$ cat config.mk
export PLATFORM = asap7
export DESIGN_NAME = sakebi_axis_frame_arb
export DESIGN_NICKNAME = d
export VERILOG_FILES = /design/src/rtl/sakebi_pkg.sv /design/src/rtl/sakebi_ifg_counter.sv /design/src/rtl/sakebi_axis_frame_arb.sv
export SDC_FILE = /design/constraint.sdc
export NUM_CORES = 1
export LEC_CHECK = 0
export BUFFER_PORTS_ARGS = -buffer_cell BUFx4_ASAP7_75t_R
export CAP_MARGIN = 10
export CORE_MARGIN = 1
export CORE_UTILIZATION = 40
export CORNER = BC
export CTS_CLUSTER_SIZE = 8
export DETAILED_ROUTE_END_ITERATION = 6
export PLACE_DENSITY_LB_ADDON = 0.25
export SYNTH_ARGS = -nofsm -noshare
export SYNTH_HDL_FRONTEND = slang
export SYNTH_SLANG_ARGS = --single-unit
$ cat constraint.sdc
# times in ps, capacitances in fF
create_clock -name i_axis_ACLK -period 250 [get_ports i_axis_ACLK]
set_clock_uncertainty 10 [all_clocks]
set_input_delay 37.5 -clock i_axis_ACLK [delete_from_list [all_inputs] [get_ports i_axis_ACLK]]
set_output_delay 37.5 -clock i_axis_ACLK [all_outputs]
set_load 1 [all_outputs]
$ cat src/rtl/sakebi_pkg.sv
// Shared types and defaults for the sakebi two-source AXI-Stream frame arbiter.
package sakebi_pkg;

    typedef enum logic [1:0] {
        ST_IDLE   = 2'd0,
        ST_GRANT0 = 2'd1,
        ST_GRANT1 = 2'd2,
        ST_GAP    = 2'd3
    } arb_state_e;

    localparam int unsigned IFG_CYCLES_DEFAULT = 12;
    localparam int unsigned IFG_CNT_W          = 8;

endpackage

$ cat src/rtl/sakebi_ifg_counter.sv
// Inter-frame gap down-counter: load, saturating decrement, zero flag.
module sakebi_ifg_counter
    import sakebi_pkg::*;
(
    input  logic                 clk_i,
    input  logic                 rst_ni,
    input  logic                 load_i,
    input  logic [IFG_CNT_W-1:0] load_val_i,
    input  logic                 dec_i,
    output logic                 zero_o
);

    logic [IFG_CNT_W-1:0] cnt_q;
    logic [IFG_CNT_W-1:0] cnt_d;

    always_comb begin
        cnt_d = cnt_q;
        if (load_i) begin
            cnt_d = load_val_i;
        end else if (dec_i && (cnt_q != '0)) begin
            cnt_d = cnt_q - 1'b1;
        end
    end

    always_ff @(posedge clk_i or negedge rst_ni) begin
        if (!rst_ni) begin
            cnt_q <= '0;
        end else begin
            cnt_q <= cnt_d;
        end
    end

    assign zero_o = (cnt_q == '0);

endmodule

$ cat src/rtl/sakebi_axis_frame_arb.sv
// Two-source AXI-Stream arbiter: frame-atomic grants, alternating on ties,
// with a programmable idle gap after every completed frame.
module sakebi_axis_frame_arb
    import sakebi_pkg::*;
#(
    parameter int unsigned DATA_WIDTH = 8,
    parameter int unsigned IFG_CYCLES = IFG_CYCLES_DEFAULT
) (
    input  logic                  i_axis_ACLK,
    input  logic                  i_axis_ARESETn,
    input  logic                  i_s0_axis_TVALID,
    output logic                  o_s0_axis_TREADY,
    input  logic [DATA_WIDTH-1:0] i_s0_axis_TDATA,
    input  logic                  i_s0_axis_TLAST,
    input  logic                  i_s1_axis_TVALID,
    output logic                  o_s1_axis_TREADY,
    input  logic [DATA_WIDTH-1:0] i_s1_axis_TDATA,
    input  logic                  i_s1_axis_TLAST,
    output logic                  o_m_axis_TVALID,
    input  logic                  i_m_axis_TREADY,
    output logic [DATA_WIDTH-1:0] o_m_axis_TDATA,
    output logic                  o_m_axis_TLAST,
    output logic [1:0]            o_grant,
    output logic [15:0]           o_frame_cnt
);

    localparam logic [IFG_CNT_W-1:0] IFG_LOAD = IFG_CNT_W'(IFG_CYCLES - 1);

    arb_state_e  state_q, state_d;
    logic        last_q, last_d;
    logic [15:0] frame_cnt_q, frame_cnt_d;
    logic        gap_load, gap_dec, gap_zero;

    sakebi_ifg_counter u_ifg (
        .clk_i      (i_axis_ACLK),
        .rst_ni     (i_axis_ARESETn),
        .load_i     (gap_load),
        .load_val_i (IFG_LOAD),
        .dec_i      (gap_dec),
        .zero_o     (gap_zero)
    );

    always_comb begin
        state_d          = state_q;
        last_d           = last_q;
        frame_cnt_d      = frame_cnt_q;
        gap_load         = 1'b0;
        gap_dec          = 1'b0;
        o_s0_axis_TREADY = 1'b0;
        o_s1_axis_TREADY = 1'b0;
        o_m_axis_TVALID  = 1'b0;
        o_m_axis_TDATA   = '0;
        o_m_axis_TLAST   = 1'b0;
        unique case (state_q)
            ST_IDLE: begin
                // last_q is 1 when s1 was served last, so s0 wins the tie
                if (i_s0_axis_TVALID && i_s1_axis_TVALID) begin
                    state_d = last_q ? ST_GRANT0 : ST_GRANT1;
                end else if (i_s0_axis_TVALID) begin
                    state_d = ST_GRANT0;
                end else if (i_s1_axis_TVALID) begin
                    state_d = ST_GRANT1;
                end
            end
            ST_GRANT0: begin
                o_m_axis_TVALID  = i_s0_axis_TVALID;
                o_m_axis_TDATA   = i_s0_axis_TVALID ? i_s0_axis_TDATA : '0;
                o_m_axis_TLAST   = i_s0_axis_TVALID & i_s0_axis_TLAST;
                o_s0_axis_TREADY = i_m_axis_TREADY;
                if (i_s0_axis_TVALID && i_m_axis_TREADY && i_s0_axis_TLAST) begin
                    state_d     = ST_GAP;
                    gap_load    = 1'b1;
                    last_d      = 1'b0;
                    frame_cnt_d = frame_cnt_q + 16'd1;
                end
            end
            ST_GRANT1: begin
                o_m_axis_TVALID  = i_s1_axis_TVALID;
                o_m_axis_TDATA   = i_s1_axis_TVALID ? i_s1_axis_TDATA : '0;
                o_m_axis_TLAST   = i_s1_axis_TVALID & i_s1_axis_TLAST;
                o_s1_axis_TREADY = i_m_axis_TREADY;
                if (i_s1_axis_TVALID && i_m_axis_TREADY && i_s1_axis_TLAST) begin
                    state_d     = ST_GAP;
                    gap_load    = 1'b1;
                    last_d      = 1'b1;
                    frame_cnt_d = frame_cnt_q + 16'd1;
                end
            end
            ST_GAP: begin
                gap_dec = 1'b1;
                if (gap_zero) begin
                    state_d = ST_IDLE;
                end
            end
            default: state_d = ST_IDLE;
        endcase
    end

    always_ff @(posedge i_axis_ACLK or negedge i_axis_ARESETn) begin
        if (!i_axis_ARESETn) begin
            state_q     <= ST_IDLE;
            last_q      <= 1'b1;
            frame_cnt_q <= 16'd0;
        end else begin
            state_q     <= state_d;
            last_q      <= last_d;
            frame_cnt_q <= frame_cnt_d;
        end
    end

    assign o_grant     = {state_q == ST_GRANT1, state_q == ST_GRANT0};
    assign o_frame_cnt = frame_cnt_q;

endmodule
==> out/metrics.cfg, run 1 <==
[run_status]
status=finished, final reports clean

[placed_design]
dp_slack_ps=22.1
dp_hpwl_um=376
portBuffers=52
gp_congestion=0.546

[die]
fp.dieW_um=9.66
die_area_sq_um=93.2
initial_core_util_pct=40.7
coreArea_sq_um=57.6
row_count=28
die_h_um=9.66
ios=53

[sta]
setup_viol=0
fin_setup_tns_ps=0
finalHoldViolations=0
period_needed_ps=241
fmaxAchievable_mhz=4150
period_share_pct=96.3
rsz0062_at_grt=no
slew_headroom_pct=82.8
drv_slew=0
timing.final.ws_setup_ps=9.25
tightest_slew_ps=55.1

[global_routing]
grt_pass1_wl_um=766
grt_start_max_net_pins=28
track_usage_pct=6.48
overflow=0
grt_pass1_vias=1670

[synth]
synth_compound_area_share_pct=14.3
synth-simple-area-share_pct=22.5
synth_xor_area_share_pct=11.8
ys_types=28
synth_comb_area_leader=simple AND/OR/NAND/NOR gates
synth_top_area_share_pct=43.7
yosys_warnings=1
yosysMostFrequentCell=DFFASRHQNx1
synth_top_area_cell=DFFASRHQNx1
synth_common_cells=DFFASRHQNx1 (27), INVx1 (24), XNOR2x2 (14)
syn_area_sq_um=23.4
ys.flop_type=DFFASRHQNx1
synth_area_leaders=DFFASRHQNx1 (44%), XNOR2x2 (9.6%), AO32x1 (5.0%)
synthArstFlopShare_pct=100
synth_area_per_cell_sq_um=0.146
ys_seq_area_share_pct=43.7
synth_cells=161
synth-seq-cells=27
synth_adder_area_share_pct=0

[layout]
fillCellCount=313
final_util_pct=55.5
multi_input_area_sq_um=11.4
num_antenna_cells=0
nNetsFinal=269
seqCellArea_sq_um=10.2
syn_to_final_growth_pct=36.2
drive_gt1_share_pct=39.6

[critical_path]
r2r_end=o_frame_cnt[8]
cpPeakStageDelay_ps=48
path_max_fanout=14
arrival_ps=193
endpoint_kind=output pin
cp-start-kind=register
cp.depth=6
path_buf_inv=4
required_ps=203
path_delay_family=buffers and inverters
crit_chain=BUFx3 -> INVx1 -> AND2x2 -> BUFx6f -> AO32x1 -> BUFx4
r2r_cells=6
cpMaxStageDelayCell=DFFASRHQNx1
worst-r2r-setup-slack_ps=12
critPathKind=register to output pin
r2r_start=state_q[1]

[detailed_routing]
ant_nets=0
drt_iter0_drc=33
drt-vias-per-instance=6.10
drc_errors=0
wire_per_inst_um=1.62
wl_um=488
vias=1836
firstDrtPassIters=3

[pwr]
vdd_ir_drop_max_mv=4.73
fin_total_pwr_w=0.000867
p_per_area_nw_per_um2=27200
p_leak_nw=16.9

[cts]
clk_latency_ps=39
numCtsBuffers=3
clk_pin_slew_worst_paths_ps=36
cts-htree-levels=1
clockBufferDepth=2
cts_root_buffer=BUFx2
cts_num_sinks=27
cts_tree=built

[job]
maxCapViolations=0

[min_path]
hold_class=input pin to async pin

## sequential cells by signal, indices dropped and copies added, names as in the netlist
register / flops
o_frame_cnt: 16
state_q: 2
u_ifg.cnt_q: 8
last_q: 1
## power breakdown
group	internal, W	total, W	switching (W)
sequential	0.000221	0.000276	0.0000540
clock	0.0000195	0.0000724	0.0000529
combinational	0.000293	0.000520	0.000227
total	0.000534	0.000867	0.000334
## area by class of cell
type	count	share of cell area [%]
Timing Repair Buffer	61	19.2
Tie cell	27	3.70
Clock inverter	1	0.274
Multi-Input combinational cell	102	35.7
Tap cell	56	5.11
Sequential cell	27	32.1
Inverter	24	3.29
Clock buffer	3	0.685
## timing repair
item / CTS / global route
hold endpoints to repair: 26 / 0
setup endpoints to repair: 9 / 9
setup buffers: 1 / 1
hold buffers: 1 / 0
gates resized for setup: 0 / 2
## kinds of logic after synthesis
group / count (synthesis)
DFF: 27
other: 1
AOI/OAI and AO/OA: 29
xor gates and xnor gates: 17
buffers and inverters: 31
and+or+nand+nor: 56
## layer usage
metal	track usage, %	wire length (um)
M2	15.1	195
M3	12.0	223
M4	2.54	50
M5	2.18	19
M6	0	0
M7	0	0
## stage by stage
step,cells,hold WS [ps],instance area (sq um)
3_3_place_gp,294,34.2,31.3
3_5_place_dp,294,34.8,31.3
5_1_grt,301,0.704,31.9
4_1_cts,300,3.46,31.8
6_report,301,2.20,31.9
2_1_floorplan,187,1.71,24.6
## worst max-delay path by stage
stage,from,slack [ps],end
detailed placement,state_q[1],22,o_frame_cnt[8]
CTS,state_q[1],3,o_m_axis_TDATA[3]
global placement,state_q[1],24,o_frame_cnt[8]
global route,state_q[0],2,o_m_axis_TDATA[3]
floorplan,o_frame_cnt[1],22,o_frame_cnt[14]
finish,state_q[0],9,o_m_axis_TDATA[6]
## layout by cell type (no fill, tap or decap), types with 3 or more instances in the layout
cell type and n:
INVx1 24, OR5x1 5, OR2x2 4, AND3x1 8, XNOR2x2 14, OR3x1 11
NOR2x1 3, AND2x2 5, BUFx3 7, TIEHIx1 27, OAI21x1 4, BUFx2 4
OA21x2 4, AO32x1 10, NAND2x1 10, AO21x1 4, BUFx4 52, OR4x1 6
DFFASRHQNx1 27
## worst reg2reg max path, delay by kind of cell, from the launching register on
family          cells  stage delay, ps
compound gates      1              38
buf+inv             1              21
flops               1              54
simple gates        2              63
xor+xnor            2              42
No activity file was read; power rests on OpenSTA's default activity.
==> inputs of run 2 (changes only) <==
- ABC_AREA: default -> 1
- CORE_MARGIN: 1 -> default
==> run 2 against run 1 <==
  * Register-to-register slack improved by 15 ps
  * Flip-flop and latch count did not move
  * Largest power group is now registers
  * Area after synthesis rose by 16%
  * Design area rose by 13%
  * Non-clock buffer count fell by 3
  * Cell count rose by 13%
  * Routed wire length rose by 2.3%
  * Total power fell by 70%
  * Global-route usage fell by 0.20 points
  * Setup slack improved by 2.9 ps
==> out/metrics.cfg, run 2 <==
[run_status]
status=finished, final reports clean

[critical_path]
r2r_cells=8
endpoint_kind=output pin
r2r_start=state_q[1]
cp-start-kind=register
critPathKind=register to output pin
arrival_ps=190
required_ps=203
path_max_fanout=12
critPathCapture=o_m_axis_TDATA[2]
worst-r2r-setup-slack_ps=26
r2r_end=o_frame_cnt[4]
critPathLaunch=state_q[1]

[synth]
syn_area_sq_um=27.2
synth_top_area_cell=DFFASRHQNx1
ys_seq_area_share_pct=37.6
yosys_warnings=1
synth_area_per_cell_sq_um=0.138
synth_top_area_share_pct=37.6
synth_xor_area_share_pct=8.25
yosysMostFrequentCell=INVx1
synth-seq-cells=27
ys.flop_type=DFFASRHQNx1
synthArstFlopShare_pct=100
synth_compound_area_share_pct=18.4
synth_cells=197
synth_comb_area_leader=simple AND/OR/NAND/NOR gates
ys_types=27
synth_common_cells=INVx1 (29), DFFASRHQNx1 (27), NOR2x1 (26)
synth_area_leaders=DFFASRHQNx1 (38%), NOR2x1 (8.4%), XOR2x2 (8.2%)
synth_adder_area_share_pct=0
synth-simple-area-share_pct=28.5

[pwr]
p_per_area_nw_per_um2=7180
clkPwrFrac_pct=36.2
swShare_pct=27.2
p_seq_share_pct=49.7
vdd_ir_drop_max_mv=2.91
p_sw_w=0.0000705
p_leak_nw=22.8
internal_power_w=0.000189
combPwrFrac_pct=14.1

[detailed_routing]
wl_m4_um=36
vias=1943
drt-vias-per-instance=5.71
wl_m2_um=183
wire_per_inst_um=1.47
ant_nets=0
wl_m3_um=244
drt_iter0_drc=32
drc_errors=0
firstDrtPassIters=3
wl_um=499

[cts]
cts-htree-levels=1
clk_pin_slew_worst_paths_ps=33
clk_latency_ps=38
cts_num_sinks=27
clockBufferDepth=2
numCtsBuffers=3
cts_tree=built
cts_root_buffer=BUFx2

[placed_design]
gp_congestion=0.553
dp_cells=333
dp_slack_ps=24.5
portBuffers=52
dp_hpwl_um=399

[sta]
tightest_slew_ps=69.5
timing.final.ws_setup_ps=12.1
finalHoldViolations=0
period_share_pct=95.2
drv_slew=0
slew_headroom_pct=78.3
fin_setup_tns_ps=0
fmaxAchievable_mhz=4200
rsz0062_at_grt=no
setup_viol=0
period_needed_ps=238

[global_routing]
grt_pass1_vias=1949
grt_start_max_net_pins=28
grt_pass1_wl_um=834
track_usage_pct=6.29
overflow=0

[die]
fp.dieW_um=10.2
row_count=30
die_area_sq_um=105
die_h_um=10.2
ios=53
initial_core_util_pct=40.9
coreArea_sq_um=66.5

[layout]
final_util_pct=54.3
drive_gt1_share_pct=33.9
stdcell_count=340
syn_to_final_growth_pct=32.7
fillCellCount=360
final_cell_mix=BUFx4 (52), INVx1 (29), DFFASRHQNx1 (27), TIEHIx1 (27), NOR2x1 (25)
mostFrequentLayoutCell=BUFx4
largest_register_ffs=16
nNetsFinal=304
num_antenna_cells=0

[min_path]
hold_class=input pin to async pin

[job]
maxCapViolations=0

-- run 2: cell type report --
type,instances,area [sq um],area share (%)
tie,27,1.18,3.27
sequential,27,10.2,28.3
clock buffer,4,0.452,1.25
tap,60,1.75,4.84
inverter,32,1.49,4.12
multi-input combinational,132,15.1,41.9
timing repair buffer,58,5.88,16.3
-- run 2: worst min path at each step --
| stage | from | slack (ps) | endpoint | cells after the start |
|---|---|---|---|---|
| finish | i_axis_ARESETn | 1 | u_ifg.cnt_q[7] | 2 |
| global placement | last_q | 28 | last_q | 1 |
| CTS | i_axis_ARESETn | 5 | state_q[0] | 2 |
| floorplan | i_axis_ARESETn | 2 | last_q | 0 |
| detailed placement | last_q | 28 | last_q | 1 |
| global route | i_axis_ARESETn | 3 | state_q[1] | 2 |
-- run 2: per-layer routing --
metal	vias up	global-route usage, %	part of all wire, %
M5	0	2.94	6.8
M2	1034	13.3	37
M7	-	0	0
M4	46	2.11	7.2
M6	0	0	0
M3	89	12.5	49
M1	774	-	-
-- run 2: logic make-up (layout without fill, tap and decap cells) --
family | count (synthesis) | in the layout
flops | 27 | 27
simple gates | 76 | 76
other cells | 1 | 27
compound gates | 42 | 42
buf+inv | 37 | 94
xor+xnor | 14 | 14
-- run 2: critical path, cell delays in order (launching register included) --
cell         delay (ps)
DFFASRHQNx1          53
BUFx3                20
NOR2x2               12
BUFx3                21
AO32x1               25
BUFx4                19
-- run 2: what timing repair did --
action | 4_1_cts | 5_1_grt
hold buffers | 1 | 0
setup buffers | 2 | 0
endpoints found under the setup margin | 10 | 8
hold endpoints to repair | 26 | 0
pin swaps | 1 | 0
resized for setup | 1 | 1
-- run 2: metrics by stage --
step	total power [W]	hold WS (ps)	instance area (sq um)
detailed placement	0.000169	28.2	35.3
global placement	0.000169	27.9	35.3
CTS	0.000262	4.81	36.1
global route	0.000268	3.36	36.1
finish	0.000259	1.35	36.1
floorplan	0.000148	1.71	28.4
-- run 2: power groups by stage --
stage | logic (W) | clock network (W) | registers [W]
global route | 0.0000386 | 0.000100 | 0.000129
floorplan | 0.0000153 | 0 | 0.000133
global placement | 0.0000361 | 0 | 0.000133
finish | 0.0000366 | 0.0000937 | 0.000129
detailed placement | 0.0000362 | 0 | 0.000133
CTS | 0.0000367 | 0.0000961 | 0.000129
